This design was run with modified .lib files in place of the original ASAP7 PDK's. Gate delays, capacitances and power were changed (see the excerpt below), so these are not the results of the original ASAP7. The PDK's .lef, .gds and wire RC files are unchanged.

==> config.mk <==
export PLATFORM = asap7
export DESIGN_NAME = cpmg_sequencer
export DESIGN_NICKNAME = d
export VERILOG_FILES = /design/src/rtl/cpmg_pkg.sv /design/src/rtl/cpmg_dur_cnt.sv /design/src/rtl/cpmg_sequencer.sv
export SDC_FILE = /design/constraint.sdc
export NUM_CORES = 1
export LEC_CHECK = 0
export BUFFER_PORTS_ARGS = -buffer_cell BUFx4_ASAP7_75t_R
export CAP_MARGIN = 20
export CORE_ASPECT_RATIO = 0.7
export CORE_UTILIZATION = 25
export CORNER = WC
export CTS_BUF_LIST = BUFx16f_ASAP7_75t_R
export DETAILED_ROUTE_END_ITERATION = 8
export PLACE_DENSITY = 0.43
export SLEW_MARGIN = 10
export SYNTH_ARGS = -nofsm -noshare
export SYNTH_HDL_FRONTEND = slang
export SYNTH_SLANG_ARGS = --single-unit
export WC_NLDM_LIB_FILES = /design/modified/asap7sc7p5t_AO_RVT_SS_nldm_211120.lib /design/modified/asap7sc7p5t_INVBUF_RVT_SS_nldm_220122.lib /design/modified/asap7sc7p5t_OA_RVT_SS_nldm_211120.lib /design/modified/asap7sc7p5t_SIMPLE_RVT_SS_nldm_211120.lib /design/modified/asap7sc7p5t_SEQ_RVT_SS_nldm_220123.lib
==> constraint.sdc <==
# times in ps, capacitances in fF
create_clock -name clk -period 1970 [get_ports clk]
set_clock_uncertainty 15 [all_clocks]
set_input_delay 197 -clock clk [delete_from_list [all_inputs] [get_ports clk]]
set_output_delay 197 -clock clk [all_outputs]
set_load 2 [all_outputs]
==> src/rtl/cpmg_pkg.sv <==
// ----------------------------------------------------------------------------
// cpmg_pkg
// Shared definitions for the CPMG pulse sequencer: parameter width, state
// codes, rf_phase encodings, the latched scan configuration record and the
// helpers that resolve which timed state follows a given point in the scan
// once zero-length states are skipped.
// Optional feature macro (used by the files importing this package):
//   CPMG_T1_PRELUDE_EN - enables the T1 inversion-recovery prelude.
// ----------------------------------------------------------------------------
package cpmg_pkg;

    localparam int PARAM_W = 32;

    typedef logic [PARAM_W-1:0] dur_t;

    // State codes. The setup states are numbered in scan order so that
    // setup_state_from() can compare them with <=.
    localparam logic [3:0] S_IDLE = 4'd0;
    localparam logic [3:0] S_T1P  = 4'd1;
    localparam logic [3:0] S_T1D  = 4'd2;
    localparam logic [3:0] S_P90  = 4'd3;
    localparam logic [3:0] S_TAU  = 4'd4;
    localparam logic [3:0] S_P180 = 4'd5;
    localparam logic [3:0] S_DNS  = 4'd6;
    localparam logic [3:0] S_SIG  = 4'd7;
    localparam logic [3:0] S_DONE = 4'd8;

    localparam logic RF_PHASE_90  = 1'b0;
    localparam logic RF_PHASE_180 = 1'b1;

    typedef struct packed {
        dur_t t1p;
        dur_t t1d;
        dur_t p90;
        dur_t tau;
        dur_t p180;
        dur_t dns;
        dur_t sig;
        dur_t echoes;
    } scan_cfg_t;

    // First non-empty state of an echo. Only called when the echo has at
    // least one non-zero duration, so SIG is the final fallback.
    function automatic logic [3:0] first_echo_state(scan_cfg_t c);
        logic [3:0] s;
        if (c.p180 != '0)     s = S_P180;
        else if (c.dns != '0) s = S_DNS;
        else                  s = S_SIG;
        return s;
    endfunction

    // Where the scan goes after TAU. An echo whose three durations are all
    // zero takes no time at all, so the loop collapses straight to DONE.
    function automatic logic [3:0] loop_entry_state(scan_cfg_t c);
        logic [3:0] s;
        if (c.echoes == '0 || (c.p180 == '0 && c.dns == '0 && c.sig == '0))
            s = S_DONE;
        else
            s = first_echo_state(c);
        return s;
    endfunction

    // First non-zero setup state at or after candidate 'cand'. Checked from
    // the latest state back to the earliest so the earliest eligible wins.
    function automatic logic [3:0] setup_state_from(logic [3:0] cand, scan_cfg_t c);
        logic [3:0] s;
        s = loop_entry_state(c);
        if (cand <= S_TAU && c.tau != '0) s = S_TAU;
        if (cand <= S_P90 && c.p90 != '0) s = S_P90;
        if (cand <= S_T1D && c.t1d != '0) s = S_T1D;
        if (cand <= S_T1P && c.t1p != '0) s = S_T1P;
        return s;
    endfunction

    // Cycle count a state occupies; untimed states load zero.
    function automatic dur_t state_duration(logic [3:0] s, scan_cfg_t c);
        dur_t d;
        case (s)
            S_T1P:   d = c.t1p;
            S_T1D:   d = c.t1d;
            S_P90:   d = c.p90;
            S_TAU:   d = c.tau;
            S_P180:  d = c.p180;
            S_DNS:   d = c.dns;
            S_SIG:   d = c.sig;
            default: d = '0;
        endcase
        return d;
    endfunction

endpackage

==> src/rtl/cpmg_dur_cnt.sv <==
// ----------------------------------------------------------------------------
// cpmg_dur_cnt
// Loadable 32-bit down-counter timing each sequencer state. Loaded with the
// state's duration on entry; 'last' is high during the final cycle of the
// state (count == 1). Counting stops at zero and never wraps.
// Ports:
//   clk   - clock, rising edge
//   reset - synchronous active-high reset, clears the count
//   load  - load 'value' on this edge (state entry)
//   value - duration to load, in cycles
//   last  - high while the count equals 1
// ----------------------------------------------------------------------------
module cpmg_dur_cnt
    import cpmg_pkg::*;
(
    input  logic               clk,
    input  logic               reset,
    input  logic               load,
    input  logic [PARAM_W-1:0] value,
    output logic               last
);

    logic [PARAM_W-1:0] cnt_q;
    logic [PARAM_W-1:0] cnt_d;

    always_comb begin
        // NOTE: cnt_d is given a default first so every path assigns it and
        // no latch is inferred.
        cnt_d = cnt_q;
        if (load)
            cnt_d = value;
        else if (cnt_q != '0)
            cnt_d = cnt_q - PARAM_W'(1);
    end

    always_ff @(posedge clk) begin
        // NOTE: registers use non-blocking assignments so every flop samples
        // the pre-edge values, independent of statement order.
        if (reset)
            cnt_q <= '0;
        else
            cnt_q <= cnt_d;
    end

    assign last = (cnt_q == PARAM_W'(1));

endmodule

==> src/rtl/cpmg_sequencer.sv <==
// ----------------------------------------------------------------------------
// cpmg_sequencer
// CPMG NMR pulse sequencer: IDLE -> [T1P -> T1D] -> P90 -> TAU ->
// {P180 -> DNS -> SIG} x echoes_per_scan -> DONE -> IDLE. Each timed state
// lasts its latched parameter in cycles; zero-length states are skipped.
// All outputs are registered from the next state, so they line up with it.
// Optional feature macro:
//   CPMG_T1_PRELUDE_EN - include the T1 inversion-recovery prelude (T1P, T1D);
//                        without it pulse_t1/delay_t1 are ignored.
// Ports:
//   clk, reset            - clock and synchronous active-high reset
//   start, abort          - run one scan / terminate the running scan
//   pulse_90deg .. delay_t1 - 32-bit cycle counts, latched on start
//   rf_gate, rf_phase     - transmitter enable and phase (0=90/T1, 1=180)
//   rx_blank, acq_gate    - receiver blanking, ADC acquisition window
//   busy, done, echo_idx  - scan active, one-cycle completion, echo number
// ----------------------------------------------------------------------------
module cpmg_sequencer
    import cpmg_pkg::*;
(
    input  logic               clk,
    input  logic               reset,
    input  logic               start,
    input  logic               abort,
    input  logic [PARAM_W-1:0] pulse_90deg,
    input  logic [PARAM_W-1:0] pulse_180deg,
    input  logic [PARAM_W-1:0] init_delay,
    input  logic [PARAM_W-1:0] delay_nosig,
    input  logic [PARAM_W-1:0] delay_sig,
    input  logic [PARAM_W-1:0] echoes_per_scan,
    input  logic [PARAM_W-1:0] pulse_t1,
    input  logic [PARAM_W-1:0] delay_t1,
    output logic               rf_gate,
    output logic               rf_phase,
    output logic               rx_blank,
    output logic               acq_gate,
    output logic               busy,
    output logic               done,
    output logic [PARAM_W-1:0] echo_idx
);

    logic [PARAM_W-1:0] t1p_in;
    logic [PARAM_W-1:0] t1d_in;

`ifdef CPMG_T1_PRELUDE_EN
    assign t1p_in = pulse_t1;
    assign t1d_in = delay_t1;
`else
    // Prelude compiled out: zero durations make the setup chain skip T1P/T1D.
    logic unused_t1;
    assign t1p_in    = '0;
    assign t1d_in    = '0;
    assign unused_t1 = ^{pulse_t1, delay_t1};
`endif

    scan_cfg_t  cfg_in;
    scan_cfg_t  cfg_q;
    scan_cfg_t  cfg_eff;
    logic [3:0] state_q;
    logic [3:0] state_d;
    logic [3:0] next_echo;
    dur_t       echo_idx_q;
    logic       last_echo;
    logic       echo_clr;
    logic       echo_inc;
    logic       cnt_load;
    dur_t       cnt_value;
    logic       cnt_last;

    logic rf_gate_q, rf_phase_q, rx_blank_q, acq_gate_q, busy_q, done_q;

    assign cfg_in = '{t1p:    t1p_in,
                      t1d:    t1d_in,
                      p90:    pulse_90deg,
                      tau:    init_delay,
                      p180:   pulse_180deg,
                      dns:    delay_nosig,
                      sig:    delay_sig,
                      echoes: echoes_per_scan};

    // In IDLE the scan about to start is timed from the live inputs (they
    // are latched on that same edge); afterwards only the latched copy counts.
    assign cfg_eff = (state_q == S_IDLE) ? cfg_in : cfg_q;

    assign last_echo = (echo_idx_q == cfg_q.echoes - PARAM_W'(1));
    assign next_echo = last_echo ? S_DONE : first_echo_state(cfg_q);

    always_comb begin
        state_d  = state_q;
        cnt_load = 1'b0;
        echo_clr = 1'b0;
        echo_inc = 1'b0;
        if (abort) begin
            // Abort also blocks a same-cycle start while idle.
            if (state_q != S_IDLE) begin
                state_d  = S_IDLE;
                cnt_load = 1'b1;
                echo_clr = 1'b1;
            end
        end else begin
            case (state_q)
                S_IDLE: if (start) begin
                    state_d  = setup_state_from(S_T1P, cfg_in);
                    cnt_load = 1'b1;
                    echo_clr = 1'b1;
                end
                S_T1P: if (cnt_last) begin
                    state_d  = setup_state_from(S_T1D, cfg_q);
                    cnt_load = 1'b1;
                end
                S_T1D: if (cnt_last) begin
                    state_d  = setup_state_from(S_P90, cfg_q);
                    cnt_load = 1'b1;
                end
                S_P90: if (cnt_last) begin
                    state_d  = setup_state_from(S_TAU, cfg_q);
                    cnt_load = 1'b1;
                end
                S_TAU: if (cnt_last) begin
                    state_d  = loop_entry_state(cfg_q);
                    cnt_load = 1'b1;
                end
                S_P180: if (cnt_last) begin
                    cnt_load = 1'b1;
                    if (cfg_q.dns != '0)
                        state_d = S_DNS;
                    else if (cfg_q.sig != '0)
                        state_d = S_SIG;
                    else begin
                        state_d  = next_echo;
                        echo_inc = !last_echo;
                    end
                end
                S_DNS: if (cnt_last) begin
                    cnt_load = 1'b1;
                    if (cfg_q.sig != '0)
                        state_d = S_SIG;
                    else begin
                        state_d  = next_echo;
                        echo_inc = !last_echo;
                    end
                end
                S_SIG: if (cnt_last) begin
                    cnt_load = 1'b1;
                    state_d  = next_echo;
                    echo_inc = !last_echo;
                end
                default: begin
                    // DONE lasts one cycle; unused codes recover to IDLE.
                    state_d  = S_IDLE;
                    cnt_load = 1'b1;
                end
            endcase
        end
    end

    // A transition can re-enter the same state (e.g. SIG -> SIG when P180
    // and DNS are zero), so the counter loads on every taken transition.
    assign cnt_value = state_duration(state_d, cfg_eff);

    cpmg_dur_cnt u_dur_cnt (
        .clk   (clk),
        .reset (reset),
        .load  (cnt_load),
        .value (cnt_value),
        .last  (cnt_last)
    );

    always_ff @(posedge clk) begin
        if (reset) begin
            state_q    <= S_IDLE;
            cfg_q      <= '0;
            echo_idx_q <= '0;
            rf_gate_q  <= 1'b0;
            rf_phase_q <= 1'b0;
            rx_blank_q <= 1'b0;
            acq_gate_q <= 1'b0;
            busy_q     <= 1'b0;
            done_q     <= 1'b0;
        end else begin
            state_q <= state_d;
            if (state_q == S_IDLE && start && !abort)
                cfg_q <= cfg_in;
            if (echo_clr)
                echo_idx_q <= '0;
            else if (echo_inc)
                echo_idx_q <= echo_idx_q + PARAM_W'(1);
            // Outputs decode the next state so they are valid with it.
            rf_gate_q  <= (state_d == S_T1P) || (state_d == S_P90) || (state_d == S_P180);
            rf_phase_q <= (state_d == S_P180) ? RF_PHASE_180 : RF_PHASE_90;
            rx_blank_q <= (state_d == S_T1P) || (state_d == S_P90) ||
                          (state_d == S_P180) || (state_d == S_DNS);
            acq_gate_q <= (state_d == S_SIG);
            busy_q     <= (state_d != S_IDLE);
            done_q     <= (state_d == S_DONE);
        end
    end

    assign rf_gate  = rf_gate_q;
    assign rf_phase = rf_phase_q;
    assign rx_blank = rx_blank_q;
    assign acq_gate = acq_gate_q;
    assign busy     = busy_q;
    assign done     = done_q;
    assign echo_idx = echo_idx_q;

endmodule

==> asap7_excerpts/config.mk <==
# Some lines of asap7/config.mk
# The design's config.mk overrides what is set with ?=.
export DONT_USE_CELLS          = *x1p*_ASAP7* *xp*_ASAP7*
export DONT_USE_CELLS          += SDF* ICG*
export IO_PLACER_H             ?= M4
export IO_PLACER_V             ?= M5
export MIN_ROUTING_LAYER       ?= M2
export MIN_CLK_ROUTING_LAYER   ?= M4
export MAX_ROUTING_LAYER       ?= M7
==> asap7_excerpts/tech.lef <==
# Some lines of asap7/lef/asap7_tech_1x_201209.lef
LAYER M2
  TYPE ROUTING ;
  DIRECTION HORIZONTAL ;
  WIDTH 0.018 ;
  PITCH 0.045 0.036 ;
END M2
LAYER M3
  TYPE ROUTING ;
  DIRECTION VERTICAL ;
  PITCH 0.036 ;
  WIDTH 0.018 ;
END M3
LAYER M4
  TYPE ROUTING ;
  DIRECTION HORIZONTAL ;
  PITCH 0.048 ;
  WIDTH 0.024 ;
END M4
LAYER M5
  TYPE ROUTING ;
  DIRECTION VERTICAL ;
  PITCH 0.048 ;
  WIDTH 0.024 ;
END M5
LAYER M6
  TYPE ROUTING ;
  DIRECTION HORIZONTAL ;
  PITCH 0.064 ;
  WIDTH 0.032 ;
END M6
LAYER M7
  TYPE ROUTING ;
  DIRECTION VERTICAL ;
  PITCH 0.064 ;
  WIDTH 0.032 ;
  TYPE ROUTING ;
  DIRECTION VERTICAL ;
END M7
# Some lines of asap7/lef/asap7sc7p5t_28_R_1x_220121a.lef
SITE asap7sc7p5t
  CLASS CORE ;
  SIZE 0.054 BY 0.270 ;
END asap7sc7p5t
==> asap7_excerpts/setRC.tcl <==
# Some lines of asap7/setRC.tcl
# kohm/um and fF/um, for estimates until the routed wires are extracted.
set_layer_rc -layer M2 -resistance 4.62311E-02 -capacitance 1.84542E-01
set_layer_rc -layer M3 -resistance 3.63251E-02 -capacitance 1.53955E-01
set_layer_rc -layer M4 -resistance 2.03083E-02 -capacitance 1.89434E-01
set_layer_rc -layer M5 -resistance 1.93005E-02 -capacitance 1.71593E-01
set_layer_rc -layer M6 -resistance 1.18619E-02 -capacitance 1.76146E-01
set_layer_rc -layer M7 -resistance 1.25311E-02 -capacitance 1.47030E-01
set_wire_rc -signal -resistance 3.23151E-02 -capacitance 1.73323E-01
set_wire_rc -clock -resistance 5.13971E-02 -capacitance 1.44549E-01
==> asap7_excerpts/modified/cells.lib <==
/* modified .lib (not the original values) */
/* Excerpt of the modified library that the flow read. Cells: for some kinds of gate, the type with
   the most instances after synthesis (run 1). It also covers part of the worst setup path after
   synthesis (run 1). Delay tables are given for some arcs of that path, cut to the rows and columns
   near its slews and loads. Where several tables fit an arc's edges, the slowest sets its delay;
   tables that set no delay on this path are left out. The other tables are samples, cut to their
   first index points. All files have the units and conditions of the first. Other cells, attributes
   and tables are omitted. */
/* /design/modified/asap7sc7p5t_AO_RVT_SS_nldm_211120.lib (modified) */
library (asap7sc7p5t_AO_RVT_SS_nldm_211120) {
  delay_model : table_lookup;
  capacitive_load_unit (1,ff);
  leakage_power_unit : "1pW";
  time_unit : "1ps";
  voltage_unit : "1V";
  nom_voltage : 0.63;
  lu_table_template (delay_template_7x7_x1) {
    variable_1 : input_net_transition;
    variable_2 : total_output_net_capacitance;
  }
  cell (AO21x1_ASAP7_75t_R) {
    area : 0.08748;
    leakage_power () {
      value : 1037.12;
    }
    pin (Y) {
      direction : output;
      function : "(A1 * A2) + (B)";
      max_capacitance : 46.08;
    }
    pin (A1) {
      direction : input;
      capacitance : 0.529941;
    }
    pin (A2) {
      direction : input;
      capacitance : 0.5441;
    }
    pin (B) {
      direction : input;
      capacitance : 0.545015;
    }
  }
  cell (AO22x1_ASAP7_75t_R) {
    area : 0.13122;
    pin (Y) {
      direction : output;
      function : "(A1 * A2) + (B1 * B2)";
      max_capacitance : 46.08;
      timing () {
        related_pin : "B2";
        timing_sense : positive_unate;
        timing_type : combinational;
        when : "(!A1 * A2 * B1)";
        cell_rise (delay_template_7x7_x1) {
          index_1 ("10, 20, 40, 80");
          index_2 ("0.72, 1.44, 2.88");
          values ( \
            "16.2611, 19.2148, 24.3592", \
            "17.9091, 20.8417, 26.039", \
            "21.186, 24.1185, 29.3219", \
            "26.0873, 29.1327, 34.4359" \
          );
        }
      }
    }
    pin (A1) {
      direction : input;
      capacitance : 0.357837;
    }
    pin (A2) {
      direction : input;
      capacitance : 0.392099;
    }
    pin (B1) {
      direction : input;
      capacitance : 0.380904;
    }
    pin (B2) {
      direction : input;
      capacitance : 0.407242;
    }
  }
  cell (AOI21x1_ASAP7_75t_R) {
    area : 0.11664;
    pin (Y) {
      direction : output;
      function : "(!A1 * !B) + (!A2 * !B)";
      max_capacitance : 23.04;
      timing () {
        related_pin : "B";
        timing_sense : negative_unate;
        timing_type : combinational;
        when : "(A1 * !A2)";
        cell_rise (delay_template_7x7_x1) {
          index_1 ("10, 20, 40");
          index_2 ("2.88, 5.76");
          values ( \
            "15.9385, 25.433", \
            "17.4233, 26.9859", \
            "20.6888, 30.3186" \
          );
        }
      }
    }
    pin (A1) {
      direction : input;
      capacitance : 1.06033;
    }
    pin (A2) {
      direction : input;
      capacitance : 0.911913;
    }
    pin (B) {
      direction : input;
      capacitance : 1.09834;
    }
  }
}
/* /design/modified/asap7sc7p5t_INVBUF_RVT_SS_nldm_220122.lib (modified) */
library (asap7sc7p5t_INVBUF_RVT_SS_nldm_211120) {
  lu_table_template (delay_template_7x7_x1) {
    variable_1 : input_net_transition;
    variable_2 : total_output_net_capacitance;
  }
  power_lut_template (power_template_7x7_x1) {
    variable_1 : input_transition_time;
    variable_2 : total_output_net_capacitance;
  }
  cell (BUFx2_ASAP7_75t_R) {
    area : 0.0729;
    leakage_power () {
      value : 1791.61;
    }
    pin (Y) {
      direction : output;
      function : "A";
      max_capacitance : 92.16;
      timing () {
        related_pin : "A";
        timing_sense : positive_unate;
        timing_type : combinational;
        cell_rise (delay_template_7x7_x1) {
          index_1 ("20, 40");
          index_2 ("2.88, 5.76");
          values ( \
            "20.7505, 26.4555", \
            "24.7776, 30.4879" \
          );
        }
      }
      internal_power () {
        related_pin : "A";
        rise_power (power_template_7x7_x1) {
          index_1 ("5, 10");
          index_2 ("1.44, 2.88, 5.76");
          values ( \
            "0.120502, 0.12599, 0.130286", \
            "0.118836, 0.124141, 0.128482" \
          );
        }
      }
    }
    pin (A) {
      direction : input;
      capacitance : 0.359615;
    }
  }
  cell (INVx1_ASAP7_75t_R) {
    area : 0.04374;
    leakage_power () {
      value : 586.941;
    }
    pin (Y) {
      direction : output;
      function : "!A";
      max_capacitance : 46.08;
      timing () {
        related_pin : "A";
        timing_sense : negative_unate;
        timing_type : combinational;
        cell_rise (delay_template_7x7_x1) {
          index_1 ("5, 10");
          index_2 ("0.72, 1.44, 2.88");
          values ( \
            "5.96162, 8.77398, 14.3272", \
            "7.0233, 9.85506, 15.4147" \
          );
        }
      }
    }
    pin (A) {
      direction : input;
      capacitance : 0.549828;
    }
  }
}
/* /design/modified/asap7sc7p5t_OA_RVT_SS_nldm_211120.lib (modified) */
library (asap7sc7p5t_OA_RVT_SS_nldm_211120) {
  lu_table_template (delay_template_7x7_x1) {
    variable_1 : input_net_transition;
    variable_2 : total_output_net_capacitance;
  }
  power_lut_template (power_template_7x7_x1) {
    variable_1 : input_transition_time;
    variable_2 : total_output_net_capacitance;
  }
  cell (OA211x2_ASAP7_75t_R) {
    area : 0.11664;
    leakage_power () {
      value : 1728.43;
    }
    pin (Y) {
      direction : output;
      function : "(A1 * B * C) + (A2 * B * C)";
      max_capacitance : 92.16;
      internal_power () {
        related_pin : "C";
        when : "(!A1 * A2 * B)";
        rise_power (power_template_7x7_x1) {
          index_1 ("5, 10");
          index_2 ("1.44, 2.88");
          values ( \
            "0.194675, 0.199777", \
            "0.19376, 0.198877" \
          );
        }
      }
    }
    pin (A1) {
      direction : input;
      capacitance : 0.461568;
    }
    pin (A2) {
      direction : input;
      capacitance : 0.491031;
    }
    pin (B) {
      direction : input;
      capacitance : 0.372241;
    }
    pin (C) {
      direction : input;
      capacitance : 0.382659;
    }
  }
  cell (OA31x2_ASAP7_75t_R) {
    area : 0.2187;
    pin (Y) {
      direction : output;
      function : "(A1 * B1) + (A2 * B1) + (A3 * B1)";
      max_capacitance : 92.16;
      timing () {
        related_pin : "A2";
        timing_sense : positive_unate;
        timing_type : combinational;
        cell_rise (delay_template_7x7_x1) {
          index_1 ("10, 20");
          index_2 ("1.44, 2.88");
          values ( \
            "35.2468, 40.896", \
            "38.0663, 43.7257" \
          );
        }
      }
    }
    pin (A1) {
      direction : input;
      capacitance : 0.837573;
    }
    pin (A2) {
      direction : input;
      capacitance : 0.841917;
    }
    pin (A3) {
      direction : input;
      capacitance : 1.02417;
    }
    pin (B1) {
      direction : input;
      capacitance : 0.475481;
    }
  }
}
/* /design/modified/asap7sc7p5t_SIMPLE_RVT_SS_nldm_211120.lib (modified) */
library (asap7sc7p5t_SIMPLE_RVT_SS_nldm_211120) {
  lu_table_template (delay_template_7x7_x1) {
    variable_1 : input_net_transition;
    variable_2 : total_output_net_capacitance;
  }
  cell (AND2x2_ASAP7_75t_R) {
    area : 0.08748;
    pin (Y) {
      direction : output;
      function : "(A * B)";
      max_capacitance : 92.16;
      timing () {
        related_pin : "B";
        timing_sense : positive_unate;
        timing_type : combinational;
        cell_rise (delay_template_7x7_x1) {
          index_1 ("20, 40");
          index_2 ("2.88, 5.76, 11.52");
          values ( \
            "31.2084, 39.3206, 54.6054", \
            "36.2863, 44.3807, 59.6578" \
          );
        }
      }
    }
    pin (A) {
      direction : input;
      capacitance : 0.353522;
    }
    pin (B) {
      direction : input;
      capacitance : 0.387407;
    }
  }
  cell (AND4x1_ASAP7_75t_R) {
    area : 0.10206;
    leakage_power () {
      value : 926.878;
    }
    pin (Y) {
      direction : output;
      function : "(A * B * C * D)";
      max_capacitance : 46.08;
    }
    pin (A) {
      direction : input;
      capacitance : 0.436918;
    }
    pin (B) {
      direction : input;
      capacitance : 0.403643;
    }
    pin (C) {
      direction : input;
      capacitance : 0.400774;
    }
    pin (D) {
      direction : input;
      capacitance : 0.41592;
    }
  }
  cell (NAND2x1_ASAP7_75t_R) {
    area : 0.08748;
    leakage_power () {
      value : 1213.68;
    }
    pin (Y) {
      direction : output;
      function : "(!A) + (!B)";
      max_capacitance : 46.08;
      timing () {
        related_pin : "A";
        timing_sense : negative_unate;
        timing_type : combinational;
        cell_rise (delay_template_7x7_x1) {
          index_1 ("5, 10");
          index_2 ("0.72, 1.44");
          values ( \
            "8.45387, 11.1345", \
            "9.38246, 12.0861" \
          );
        }
      }
    }
    pin (A) {
      direction : input;
      capacitance : 0.887903;
    }
    pin (B) {
      direction : input;
      capacitance : 0.887466;
    }
  }
  cell (NOR2x1_ASAP7_75t_R) {
    area : 0.08748;
    leakage_power () {
      value : 1501.31;
    }
    pin (Y) {
      direction : output;
      function : "(!A * !B)";
      max_capacitance : 46.08;
      timing () {
        related_pin : "A";
        timing_sense : negative_unate;
        timing_type : combinational;
        cell_rise (delay_template_7x7_x1) {
          index_1 ("5, 10, 20");
          index_2 ("0.72, 1.44");
          values ( \
            "7.80903, 10.4131", \
            "8.72301, 11.3464", \
            "10.3052, 12.9482" \
          );
        }
      }
    }
    pin (A) {
      direction : input;
      capacitance : 0.911999;
    }
    pin (B) {
      direction : input;
      capacitance : 0.926984;
    }
  }
  cell (OR4x1_ASAP7_75t_R) {
    area : 0.10206;
    leakage_power () {
      value : 774.713;
    }
    pin (Y) {
      direction : output;
      function : "(A) + (B) + (C) + (D)";
      max_capacitance : 46.08;
      timing () {
        related_pin : "D";
        timing_sense : positive_unate;
        timing_type : combinational;
        cell_fall (delay_template_7x7_x1) {
          index_1 ("5, 10");
          index_2 ("0.72, 1.44");
          values ( \
            "57.4509, 63.8101", \
            "58.4892, 64.862" \
          );
        }
      }
    }
    pin (A) {
      direction : input;
      capacitance : 0.559528;
    }
    pin (B) {
      direction : input;
      capacitance : 0.514979;
    }
    pin (C) {
      direction : input;
      capacitance : 0.510912;
    }
    pin (D) {
      direction : input;
      capacitance : 0.530195;
    }
  }
  cell (XNOR2x2_ASAP7_75t_R) {
    area : 0.16038;
    leakage_power () {
      value : 2099.17;
    }
    pin (Y) {
      direction : output;
      function : "(A * B) + (!A * !B)";
      max_capacitance : 92.16;
      timing () {
        related_pin : "A";
        timing_sense : positive_unate;
        timing_type : combinational;
        when : "B";
        cell_rise (delay_template_7x7_x1) {
          index_1 ("5, 10, 20");
          index_2 ("1.44, 2.88");
          values ( \
            "20.6246, 24.4308", \
            "21.4805, 25.2881", \
            "23.1675, 26.9681" \
          );
        }
      }
    }
    pin (A) {
      direction : input;
      capacitance : 0.80295;
    }
    pin (B) {
      direction : input;
      capacitance : 0.764324;
    }
  }
}
/* /design/modified/asap7sc7p5t_SEQ_RVT_SS_nldm_220123.lib (modified) */
library (asap7sc7p5t_SEQ_RVT_SS_nldm_220123) {
  lu_table_template (delay_template_7x7) {
    variable_1 : input_net_transition;
    variable_2 : total_output_net_capacitance;
  }
  power_lut_template (passive_power_template_7x1) {
    variable_1 : input_transition_time;
  }
  cell (DFFHQNx1_ASAP7_75t_R) {
    area : 0.2916;
    leakage_power () {
      value : 3148.24;
    }
    pin (QN) {
      direction : output;
      function : "IQN";
      max_capacitance : 46.08;
      timing () {
        related_pin : "CLK";
        timing_sense : non_unate;
        timing_type : rising_edge;
        cell_rise (delay_template_7x7) {
          index_1 ("5, 10");
          index_2 ("0.72, 1.44");
          values ( \
            "39.2693, 43.6248", \
            "40.2993, 44.6518" \
          );
        }
      }
    }
    pin (CLK) {
      direction : input;
      capacitance : 0.334978;
      internal_power () {
        when : "(!D * !QN)";
        fall_power (passive_power_template_7x1) {
          index_1 ("5, 10");
          values ( \
            "0.401659, 0.399787" \
          );
        }
      }
    }
    pin (D) {
      direction : input;
      capacitance : 0.393545;
    }
    ff (IQN,IQNN) {
      clocked_on : "CLK";
      next_state : "!D";
    }
  }
}
Results with the modified .lib:
# Yosys cells after proc, flatten, opt, wreduce, memory -nomap -nowiden
# Cells that the tools add are included.
totals:
  ff_bits: 266
  output_inout_bits: 38
  elab_cells: 115
  in_bits: 260
op_classes:
  n_eq_ne: 17
  mux: 42
  addsub: 3
  n_reduce_logical: 38
op_table:
  columns: ["operator", "count"]
  rows:
  - ["32-bit nonzero test", 10]
  - ["32-bit logical NOT", 8]
  - ["32-bit one-hot mux with 7 select lines", 1]
  - ["192-bit two-way mux", 1]
  - ["4-bit two-way mux", 19]
  - ["32-bit two-way mux", 2]
  - ["32-bit by 1-bit subtractor with 32-bit output, second input constant", 2]
  - ["32-bit by 1-bit adder with 32-bit output, second input constant", 1]
  - ["32-bit by 1-bit == test with 1-bit output, second input constant", 1]
  - ["32-bit == test", 1]
  - ["4-bit by 3-bit == test with 1-bit output, second input constant", 8]
  - ["4-bit one-hot mux with 7 select lines", 1]
  - ["4-bit by 2-bit == test with 1-bit output, second input constant", 4]
  - ["1-bit two-way mux", 15]
  - ["4-bit by 1-bit == test with 1-bit output, second input constant", 2]
  - ["4-bit nonzero test", 2]
  - ["7-bit OR reduction", 1]
  - ["1-bit logical AND", 6]
  - ["1-bit logical OR", 5]
  - ["4-bit == test, second input constant", 1]
  - ["4-bit logical NOT", 1]
  - ["2-bit OR reduction", 2]
  - ["1-bit one-hot mux with 3 select lines", 1]
  - ["1-bit logical NOT", 2]
  - ["3 further kinds", 3]

# Depth between registers and ports, before layout
# Gate-level depths: netlist (run 1).
depth:
  depth_word: 14
  depth_mapped: 17
  mapped_depth_nobuf: 11

# By module
# A second synthesis (run 1) with hierarchy kept.
hier_totals:
  cells_unflattened: 2300
  hier_area_um2: 274.687
modules_own_cells:
  columns: ["mod", "instances", "seq_area_each_um2", "area_each_um2", "cells_per_inst"]
  rows:
  - ["cpmg_sequencer", 1, 68.234, 243.457, 2065]
  - ["cpmg_dur_cnt", 1, 9.331, 31.230, 235]

# Worst setup path after synthesis (run 1)
# Ideal clock, no wire load.
synth_path:
  path_type: "input to register"
  startpoint: "input port pulse_90deg[26]"
  endpoint: "register u_dur_cnt.cnt_q[10]"
  n_path_buf: 1
  arrival_ps: 697.4
  setup_time_ps: 16.1
  path_stages: 12
  path_slack_ps: 1241.5
  t_required_ps: 1938.9
  cell_sequence: "OR4x1 -> OR5x1 -> OR4x1 -> OA21x2 -> OR2x2 -> OR4x1 -> AOI21x1 -> OA21x2 -> AND2x2 -> BUFx2 -> AO22x1 -> OA31x2"
synth_via:
  elab_chain_len: 8
  elab_cells_between_ends: 14
  classes_between: "eq/ne: 7; mux: 6; reduce/logical: 1"
synth_rtl:
  columns: ["item", "line_no", "source"]
  rows:
  - ["start: declaration", "cpmg_sequencer.sv:25", "input logic [PARAM_W-1:0] pulse_90deg,"]
  - ["32-bit nonzero test (*)", "cpmg_pkg.sv:69", "if (cand <= S_P90 && c.p90 != '0) s = S_P90;"]
  - ["4-bit two-way mux (*)", "cpmg_pkg.sv:69", null]
  - ["4-bit two-way mux (*)", "cpmg_sequencer.sv:102", "S_IDLE: if (start) begin"]
  - ["4-bit one-hot mux with 7 select lines (*)", "cpmg_sequencer.sv:101", "case (state_q)"]
  - ["4-bit two-way mux (*)", "cpmg_sequencer.sv:93", "if (abort) begin"]
  - ["4-bit by 3-bit == test with 1-bit output (tied with other cells)", "cpmg_pkg.sv:78", "case (s)"]
  - ["32-bit one-hot mux with 7 select lines (*)", "cpmg_pkg.sv:78", null]
  - ["32-bit two-way mux (*)", "cpmg_dur_cnt.sv:30", "if (load)"]
  - ["end signal: assignment", "cpmg_dur_cnt.sv:42", "cnt_q <= cnt_d;"]
  - ["end: declaration", "cpmg_dur_cnt.sv:23", "logic [PARAM_W-1:0] cnt_q;"]
# Mark *: on every way between the ends. The rest lies on a longest branch, timed or not.
# A chain may end at the register's enable or synchronous reset.

# Worst setup path after layout (run 1)
layout_path:
  startpoint: "input port echoes_per_scan[30]"
  endpoint: "register u_dur_cnt.cnt_q[5]"
layout_via:
  elab_chain_len: 11
  elab_cells_between_ends: 17
  classes_between: "eq/ne: 7; mux: 8; reduce/logical: 2"
layout_rtl:
  columns: ["item", "line_no", "source"]
  rows:
  - ["start: declaration", "cpmg_sequencer.sv:30", "input logic [PARAM_W-1:0] echoes_per_scan,"]
  - ["32-bit logical NOT (*)", "cpmg_pkg.sv:56", "if (c.echoes == '0 || (c.p180 == '0 && c.dns == '0 && c.sig == '0))"]
  - ["1-bit logical OR (*)", "cpmg_pkg.sv:56", null]
  - ["4-bit two-way mux (*)", "cpmg_pkg.sv:56", null]
  - ["4-bit two-way mux (*)", "cpmg_pkg.sv:68", "if (cand <= S_TAU && c.tau != '0) s = S_TAU;"]
  - ["4-bit two-way mux (*)", "cpmg_pkg.sv:69", null]
  - ["4-bit two-way mux (*)", "cpmg_sequencer.sv:102", null]
  - ["4-bit one-hot mux with 7 select lines (*)", "cpmg_sequencer.sv:101", null]
  - ["4-bit two-way mux (*)", "cpmg_sequencer.sv:93", null]
  - ["4-bit by 3-bit == test with 1-bit output (tied with other cells)", "cpmg_pkg.sv:78", null]
  - ["32-bit one-hot mux with 7 select lines (*)", "cpmg_pkg.sv:78", null]
  - ["32-bit two-way mux (*)", "cpmg_dur_cnt.sv:30", null]
# Marked as above.

# The excerpt's cells in the synthesized netlist (run 1)
synth_cell_usage:
  columns: ["cell_type", "count", "area_um2"]
  rows:
  - ["BUFx2", 374, 27.265]
  - ["NAND2x1", 267, 23.357]
  - ["DFFHQNx1", 265, 77.274]
  - ["OA211x2", 231, 26.944]
  - ["NOR2x1", 151, 13.209]
  - ["AO21x1", 148, 12.947]
  - ["AND4x1", 81, 8.267]
  - ["XNOR2x2", 64, 10.264]
  - ["AND2x2", 59, 5.161]
  - ["OR4x1", 58, 5.919]
  - ["INVx1", 58, 2.537]
  - ["AO22x1", 31, 4.068]
  - ["OA31x2", 30, 6.561]
  - ["AOI21x1", 9, 1.050]
  - ["other types (27)", 335, 38.943]
  - ["all cells", 2161, 263.767]

# Worst setup path after synthesis (run 1), arc by arc
# Ideal clock, no wire load.
synth_path_start:
  path_type: "input to register"
  input_arrival_ps: 197.0
synth_arcs:
  columns: ["cell_type", "arc", "edge_in_out", "input_slew_ps", "fanout", "load_cap_fF", "cell_delay_ps"]
  rows:
  - ["OR4x1", "D -> Y", "fall -> fall", 0.0, 1, 0.48, 54.3]
  - ["OR5x1", "E -> Y", "fall -> fall", 20.0, 1, 0.51, 72.4]
  - ["OR4x1", "C -> Y", "fall -> fall", 24.1, 3, 1.99, 70.3]
  - ["OA21x2", "A2 -> Y", "fall -> fall", 35.8, 2, 1.03, 39.7]
  - ["OR2x2", "A -> Y", "fall -> fall", 14.5, 1, 0.56, 35.2]
  - ["OR4x1", "A -> Y", "fall -> fall", 13.4, 1, 1.10, 55.1]
  - ["AOI21x1", "B -> Y", "fall -> rise", 26.7, 6, 3.77, 21.5]
  - ["OA21x2", "A2 -> Y", "rise -> rise", 34.2, 6, 3.17, 41.6]
  - ["AND2x2", "B -> Y", "rise -> rise", 28.2, 10, 3.77, 35.8]
  - ["BUFx2", "A -> Y", "rise -> rise", 28.0, 10, 4.07, 24.7]
  - ["AO22x1", "B2 -> Y", "rise -> rise", 20.5, 1, 0.83, 18.5]
  - ["OA31x2", "A2 -> Y", "rise -> rise", 11.1, 1, 0.39, 31.5]
synth_path_end:
  arrival_ps: 697.4
  t_required_ps: 1938.9
  path_slack_ps: 1241.5

Results with the modified .lib:
==> impl_metrics.toml, run 1 <==
[run_status]
status = "finished, final reports clean"

[critical_path]
critical_path.cell_chain = "BUFx4 > OR4x1 > OR5x1 > OR4x1 > OA31x2 > AND4x1 > OR4x1 > AOI21x1 > OA21x2 > AND2x2 > AO22x1 > OA31x2"
ff2ff_path_depth = 11
reg2reg_slack_ps = 1148
crit_end = "u_dur_cnt.cnt_q[5]$_SDFFE_PP0P_"
path_depth = 12
timing.rr.end = "echo_idx[29]$_SDFFE_PP0P_"
critPathLaunch = "echoes_per_scan[30]"
required_ps = 1996
startpoint_type = "input pin"
path_buf_inv = 1
critPathMaxStageDelay_ps = 96
crit_type = "input pin to flip-flop"
end_kind = "flip-flop"
cpMostUsedCell = "OR4x1"
r2r-start = "cfg_q[5]$_SDFFE_PP0P_"
critPathSlowestCell = "OR5x1"
cp_top_family = "simple AND/OR/NAND/NOR gates"
crit_fanout = 28
critPathArrivalTime_ps = 866

[clock_network]
cts_sinks = 265
cts_buffer_depth = 3
htree_levels = 1
cts_post_setup_buffers_inserted = 0
cts_buffers = 21
cts_resized = 0
holdBufCountCts = 0
cts_root_buf = "BUFx16f"
clkLatencyLatePin_ps = 57
cts_tree = "done"
cts.reportedPaths.clkPinSlew_ps = 11

[drt]
m4_length_um = 720
wl_m3_um = 3460
post_drt_wl_per_cell_um = 3.59
ant_nets = 0
drtPass1Iterations = 6
vias_per_cell = 8.67
wl_m2_um = 3670
drtIter0Drc = 613
route.detailed.drc = 0
wirelength_um = 8290
via_count = 20037

[floorplan]
rows = 100
core_area_um2 = 1050
die_w_um = 40.8
io_pins = 298
start_util_pct = 25.2
dieHeight_um = 29.2
dieArea_um2 = 1190

[grt]
grt_start_max_net_pins = 124
gr-total-overflow = 0
grt_use_total_pct = 8.04
grt_pass1_vias = 17371
grt_pass1_wl_um = 11600

[min_path]
hp-class = "flip-flop to flip-flop"
min_from = "echo_idx[31]$_SDFFE_PP0P_"
holdPathStages = 2

[job]
cap_violations = 0

[yosys]
syn_avg_cell_area_um2 = 0.122
yosys.area.top_type = "DFFHQNx1"
ys_ff_latch = 265
synth_area_leaders = "DFFHQNx1 29%, BUFx2 10%, OA211x2 10%"
synth_top_area_share_pct = 29.3
synth_area_um2 = 264
synthCells = 2161
ys_seq_area_share_pct = 29.3
synth_ff_type = "DFFHQNx1"
synth_cell_types = 41
synth_warnings = 1
synth-async-reset-ratio_pct = 0
syn-num-nets = 2421

[sta]
max_freq_mhz = 1190
min_period_ps = 840
tightest_slew_ps = 288
holdWs_ps = 53.3
slew_headroom_pct = 10.1
rsz0062_at_grt = "no"
slew_viol_final = 0
setup_violations = 0
fin_crit_sh_pct = 42.6
hold_viol_final = 0
finalSetupTns_ps = 0

[cells_and_area]
fillers = 4632
syn_to_final_growth_pct = 5.07
final_cell_area_um2 = 277
final_cell_mix = "267 x NAND2x1, 265 x DFFHQNx1, 233 x BUFx4, 231 x OA211x2, 151 x NOR2x1"
antenna_cells = 0
final_nets = 2308
drive_gt1_share_pct = 37.4
final_common_cell = "NAND2x1"

[place]
dpl.hpwl_um = 6350
routabilityCongestion = 0.582
port_buffers = 233
postPlaceCellArea_um2 = 268

[power]
leakage_nw = 3000
power.density_nw_per_um2 = 1250
ir_drop_mv = 0.458
where the power goes:
group | internal [W] | switching, W
Clock | 0.0000599 | 0.0000425
Sequential | 0.000125 | 0.00000985
Combinational | 0.0000638 | 0.0000437
Total | 0.000249 | 0.0000960
worst register-to-register path, delay by kind of cell (launching register included):
family	cells	stage delay (ps)
and+or+nand+nor	8	608
xor gates and xnor gates	2	73
AOI/OAI and AO/OA	1	43
DFF	1	71
cell usage after synthesis (15+ instances only):
library cell,number
INVx1,58
NAND2x1,267
OA31x2,30
AO221x1,32
OA21x2,48
AO22x1,31
AND2x2,59
AND4x1,81
AND5x1,15
AND3x1,71
BUFx2,374
OR4x1,58
AO21x1,148
OR5x1,29
OA211x2,231
XNOR2x2,64
DFFHQNx1,265
OR2x2,21
XOR2x2,24
NOR2x1,151
OR3x1,33
state kept, by name (all words and copies together), names as in the netlist:
signal,flops
rf_gate,1
busy,1
rx_blank,1
acq_gate,1
rf_phase,1
echo_idx,32
u_dur_cnt.cnt_q,32
done,1
state_q,3
cfg_q,192
layout make-up:
type                    instances  area, um2  area share, %
clock buffers                  24       7.70           2.78
repair buffers                247       25.9           9.36
well taps                     251       7.32           2.64
inverters                      58       2.57          0.926
clock inverters                10      0.656          0.237
flip-flops and latches        265       77.3           27.9
multi-input cells            1455        156           56.2
logic make-up (layout without fill, tap and decap cells):
| logic type | Yosys count | count (layout) | synth area share, % |
|---|---|---|---|
| AOI/OAI and AO/OA | 557 | 557 | 24.7 |
| xor gates and xnor gates | 89 | 89 | 5.42 |
| buffers and inverters | 441 | 339 | 11.7 |
| DFF | 265 | 265 | 29.3 |
| and+or+nand+nor | 809 | 809 | 28.9 |
stage by stage:
stage               cells  worst slack, ps  total power [W]  utilization (%)
CTS                  2308             1108         0.000349             26.4
detailed placement   2274             1049         0.000246             25.6
finish               2310             1130         0.000348             26.5
floorplan            2161             1242         0.000231                -
global placement     2273             1052         0.000246             25.6
global route         2310             1116         0.000359             26.5
worst min-delay path by stage:
stage          slack [ps]                        end
2_1_floorplan          46  echo_idx[31]$_SDFFE_PP0P_
3_3_place_gp           53  echo_idx[28]$_SDFFE_PP0P_
3_5_place_dp           54  echo_idx[31]$_SDFFE_PP0P_
4_1_cts                54  echo_idx[31]$_SDFFE_PP0P_
5_1_grt                57  echo_idx[28]$_SDFFE_PP0P_
6_report               53  echo_idx[31]$_SDFFE_PP0P_
metal layers:
layer	vias to the layer above	track usage, %
M1	7299	-
M2	11316	20.5
M3	1169	13.9
M4	247	2.72
M5	6	2.58
M6	0	0
M7	-	0
Note: power is estimated with default switching activity, not from simulation.
==> run 2, diff against run 1 <==
PLACE_DENSITY = 0.45   (was 0.43)
clock period = 690 ps   (was 1970 ps; I/O delays follow)
Results with the modified .lib:
==> run 2 against run 1 <==
  * Final cell count is 1.9% higher
  * Die area unchanged
  * Sequential share of layout area shrank 0.62 points
  * Core utilization rose by 0.60 points
  * First-iteration DRC count shrank 7.2%
  * Routed wire length down 0.46%
  * Sequential cell count unchanged
  * Sequential power rose to 2.8 times the previous value
  * Global-route usage about the same
==> impl_metrics.toml, run 2 (synthesis gave the netlist of run 1 again) <==
[cells_and_area]
seq_area_um2 = 77.3
final_cell_area_um2 = 283
drive_gt1_share_pct = 38.5
largest_reg_flops = 192
largest-register = "cfg_q"
final_cell_mix = "267 x NAND2x1, 265 x DFFHQNx1, 233 x BUFx4, 231 x OA211x2, 151 x NOR2x1"
multi_input_area_um2 = 156
final_util_pct = 27.1
fillers = 4613
final_nets = 2346
antenna_cells = 0
final_common_cell = "NAND2x1"
syn_to_final_growth_pct = 7.46

[drt]
via_count = 19895
post_drt_wl_per_cell_um = 3.51
drtIter0Drc = 569
m4_length_um = 791
wl_m3_um = 3450
drtPass1Iterations = 4
vias_per_cell = 8.46
wl_m2_um = 3540
ant_nets = 0
wirelength_um = 8250
route.detailed.drc = 0

[power]
pwr-share-comb_pct = 31.5
leakage_nw = 3170
ir_drop_mv = 1.45
p_int_w = 0.000725
sequentialPowerShare_pct = 38.2
power.switching_fraction_pct = 27.6
p_sw_w = 0.000278
clkPwrFrac_pct = 30.3
power.density_nw_per_um2 = 3550

[critical_path]
required_ps = 717
critPathMaxStageDelay_ps = 76
end_kind = "flip-flop"
critPathSlowestCell = "OR5x1"
critical_path.cell_chain = "AND5x2 > BUFx6f > AND4x1 > XNOR2x2 > OR4x1 > OR5x1 > OR4x1 > BUFx6f > AND5x2 > NOR2x1 > AND4x1 > BUFx6f > OA211x2 > OA31x2"
crit_fanout = 32
cpMostUsedCell = "BUFx6f"
critPathArrivalTime_ps = 704
crit_type = "flip-flop to flip-flop"
startpoint_type = "flip-flop"

[job]
cap_violations = 0

[sta]
max_freq_mhz = 1480
fin_crit_sh_pct = 98.2
finalSetupTns_ps = 0
setup_violations = 0
holdWs_ps = 19.7
slew_headroom_pct = 11.6
rsz0062_at_grt = "no"
slew_viol_final = 0
tightest_slew_ps = 283
min_period_ps = 678
hold_viol_final = 0

[grt]
grt_pass1_wl_um = 11500
grt_use_total_pct = 8.00
grt_pass1_vias = 17440
grt_start_max_net_pins = 132
gr-total-overflow = 0

[floorplan]
dieHeight_um = 29.2
die_w_um = 40.8
io_pins = 298
core_area_um2 = 1050
rows = 100
dieArea_um2 = 1190
start_util_pct = 25.2

[clock_network]
cts_tree = "done"
clkLatencyLatePin_ps = 56
cts_buffers = 22
cts_sinks = 265
cts_root_buf = "BUFx16f"
holdBufCountCts = 0
cts.reportedPaths.clkPinSlew_ps = 10
cts_buffer_depth = 3
htree_levels = 1

[place]
dpl.hpwl_um = 6400
routabilityCongestion = 0.600
port_buffers = 233
postPlaceCellArea_um2 = 274

[run_status]
status = "finished, final reports clean"

[min_path]
hp-class = "input pin to flip-flop"
## run 2: layout make-up
class                   count  area share [%]
clock buffers              25            2.83
multi-input cells        1455            55.0
well taps                 251            2.58
repair buffers            284            11.1
clock inverters            15           0.319
inverters                  58           0.905
flip-flops and latches    265            27.3
## run 2: worst max-delay path, delay by kind of cell, from the launching register on
family,cells,cell delay (ps)
simple gates,8,385
flops,1,52
compound gates,2,93
xor+xnor,1,36
buf+inv,3,66
## run 2: per-layer routing
layer	vias up	share of wire, %	track usage (%)
M2	11103	43	19.9
M7	-	0	0
M3	1134	42	13.8
M4	271	9.6	3.18
M5	6	5.7	2.78
M1	7381	-	-
M6	0	0.073	0
## run 2: final timing paths
kind                                           end                      start  cells after the start  slack (ps)
setup / recovery  u_dur_cnt.cnt_q[31]$_SDFFE_PP0P_      cfg_q[2]$_SDFFE_PP0P_                     14          12
hold / removal                     busy$_SDFF_PP0_                      reset                      2          20
setup reg to reg  u_dur_cnt.cnt_q[31]$_SDFFE_PP0P_      cfg_q[2]$_SDFFE_PP0P_                     14          12
hold reg to reg          echo_idx[31]$_SDFFE_PP0P_  echo_idx[31]$_SDFFE_PP0P_                      2          50
## run 2: power groups by stage
stage	clock, W	combinational, W	sequential, W
2_1_floorplan	0	0.000270	0.000384
3_3_place_gp	0	0.000313	0.000389
4_1_cts	0.000309	0.000315	0.000384
5_1_grt	0.000322	0.000329	0.000386
3_5_place_dp	0	0.000314	0.000389
6_report	0.000305	0.000317	0.000384
## run 2: repair_timing
item | in CTS | in global routing
gates resized for setup | 0 | 1
hold endpoints to repair | 0 | 0
setup endpoints to repair | 0 | 23
setup buffers | 0 | 1
## run 2: per-stage QoR
| step | total power, W | std cells | worst slack (ps) |
|---|---|---|---|
| after CTS | 0.00101 | 2351 | 6.69 |
| after global routing | 0.00104 | 2353 | 1.04 |
| after detailed placement | 0.000703 | 2311 | 12.6 |
| final | 0.00101 | 2353 | 12.5 |
| after floorplan | 0.000654 | 2161 | 29.6 |
| after global placement | 0.000702 | 2310 | 17.1 |
==> run 3, diff against run 2 <==
CORE_MARGIN = 1.2   (was default)
SETUP_SLACK_MARGIN = 30.0   (was default)
clock period = 595 ps   (was 690 ps; I/O delays follow)
Results with the modified .lib:
==> run 3 against run 2 <==
  * The flow now finishes with violations (setup timing)
  * Hold slack lost 7.5 ps
  * Combinational power up 33%
  * Total power increased by 22%
  * Critical path depth fell by 1
  * Final cell count is 7.9% higher
  * Sequential power grew 16%
  * Die area increased by 2.4%
  * Worst setup slack got worse by 51 ps
  * Non-clock buffer count increased by 186
  * Design area increased by 10%
  * Sequential share of layout area decreased by 2.5 points
  * Sequential cell count did not move
==> impl_metrics.toml, run 3 (synthesis gave the netlist of run 1 again) <==
[sta]
slew_headroom_pct = 1.01
max_freq_mhz = 1580
slew_viol_final = 0
fin_crit_sh_pct = 106
holdWs_ps = 12.2
setup_violations = 50
setup_ws_ps = -38.2
finalSetupTns_ps = -1414
hold_viol_final = 0
rsz0062_at_grt = "yes"
min_period_ps = 633
tightest_slew_ps = 317

[run_status]
violations = "setup timing"
status = "finished, violations left"

[clock_network]
cts_buffer_depth = 3
holdBufCountCts = 0
cts_tree = "done"
clkLatencyLatePin_ps = 57
cts.reportedPaths.clkPinSlew_ps = 11
cts_root_buf = "BUFx16f"
cts_buffers = 22
cts_sinks = 265
htree_levels = 1

[min_path]
hp-class = "input pin to flip-flop"
holdPathStages = 2
hold_end = "busy$_SDFF_PP0_"
min_from = "reset"

[cells_and_area]
syn_to_final_growth_pct = 18.4
drive_gt1_share_pct = 44.8
final_common_cell = "NAND2x1"
largest-register = "cfg_q"
antenna_cells = 0
final_nets = 2533
final_util_pct = 29.8
largest_reg_flops = 192
final_cell_mix = "267 x NAND2x1, 265 x DFFHQNx1, 233 x BUFx4, 231 x OA211x2, 231 x BUFx6f"

[drt]
ant_nets = 0
vias_per_cell = 8.33
drtIter0Drc = 597
wirelength_um = 8890
via_count = 21159
route.detailed.drc = 0
drtPass1Iterations = 4
post_drt_wl_per_cell_um = 3.50

[critical_path]
path_buf_inv = 2
critPathSlowestCell = "OR5x1"
reg2reg_slack_ps = -38
crit_type = "flip-flop to flip-flop"
timing.rr.end = "u_dur_cnt.cnt_q[20]$_SDFFE_PP0P_"
critPathArrivalTime_ps = 668
crit_fanout = 7
end_kind = "flip-flop"
cpMostUsedCell = "AND5x2"
critPathMaxStageDelay_ps = 76
critical_path.cell_chain = "AND5x2 > AND4x2 > AND5x2 > XOR2x2 > OR5x1 > OR4x1 > BUFx6f > AND5x2 > OR2x6 > AND3x4 > BUFx6f > AO22x2 > OA31x2"
cp_top_family = "simple AND/OR/NAND/NOR gates"
r2r-start = "cfg_q[0]$_SDFFE_PP0P_"
startpoint_type = "flip-flop"
ff2ff_path_depth = 13
required_ps = 630

[floorplan]
start_util_pct = 25.2
io_pins = 298
rows = 100
die_w_um = 41.2
dieArea_um2 = 1220
dieHeight_um = 29.6
core_area_um2 = 1050

[place]
routabilityCongestion = 0.599
port_buffers = 233
dpl.hpwl_um = 7060

[power]
leakage_nw = 3860
power.density_nw_per_um2 = 3920
ir_drop_mv = 1.69

[grt]
grt_pass1_vias = 18611
grt_use_total_pct = 8.35
gr-total-overflow = 0
grt_pass1_wl_um = 12300
grt_start_max_net_pins = 119

[job]
cap_violations = 0
==> run 3: cell types whose count changed in the layout (fill, tap and decap cells not counted), sizes merged <==
| cell | previous run | this run |
|---|---|---|
| BUF | 309 | 496 |
| INV | 73 | 71 |
| AND3 | 71 | 72 |
==> run 3: timing repair <==
item	CTS	global route
setup buffers	12	4
endpoints found under the setup margin	56	59
resized for setup	36	7
pin swaps	42	24
cloned	4	0
==> run 3: where the power goes <==
part,switching [W],total (W),internal [W],leakage (nW)
logic,0.000167,0.000421,0.000251,2960
clock network,0.000144,0.000360,0.000216,184
registers,0.0000289,0.000444,0.000414,715
total,0.000339,0.00122,0.000881,3860
==> run 3: area by class of cell <==
| type | count | area, um2 |
|---|---|---|
| Multi-Input combinational cell | 1456 | 157 |
| Fill cell | 4584 | 735 |
| Inverter | 58 | 2.57 |
| Tap cell | 251 | 7.32 |
| Timing Repair Buffer | 470 | 58.8 |
| Sequential cell | 265 | 77.3 |
| Clock inverter | 13 | 0.831 |
| Clock buffer | 26 | 8.34 |
==> run 3: worst max-delay path by stage <==
| stage | from | end | cells past startpoint |
|---|---|---|---|
| final | cfg_q[0]$_SDFFE_PP0P_ | u_dur_cnt.cnt_q[20]$_SDFFE_PP0P_ | 13 |
| after global routing | cfg_q[0]$_SDFFE_PP0P_ | u_dur_cnt.cnt_q[12]$_SDFFE_PP0P_ | 14 |
| after CTS | cfg_q[0]$_SDFFE_PP0P_ | u_dur_cnt.cnt_q[15]$_SDFFE_PP0P_ | 14 |
| after detailed placement | echoes_per_scan[30] | u_dur_cnt.cnt_q[20]$_SDFFE_PP0P_ | 13 |
| after global placement | echoes_per_scan[30] | u_dur_cnt.cnt_q[20]$_SDFFE_PP0P_ | 13 |
| after floorplan | cfg_q[4]$_SDFFE_PP0P_ | u_dur_cnt.cnt_q[24]$_SDFFE_PP0P_ | 13 |
==> run 3: routing by layer <==
metal / global-route usage (%) / routed length, um
M7: 0 / 0
M6: 0 / 0
M5: 2.02 / 376
M4: 2.52 / 767
M3: 15.2 / 3820
M2: 21.1 / 3920
==> run 3: metrics by stage <==
step                      instances  worst slack (ps)  total power [W]  cell area (um2)
after detailed placement       2480             -58.1         0.000863              299
final                          2539             -38.2          0.00122              312
after CTS                      2535             -33.3          0.00123              311
after global placement         2480             -57.8         0.000863              299
after floorplan                2161             -31.9         0.000759              264
after global routing           2539             -52.4          0.00126              312
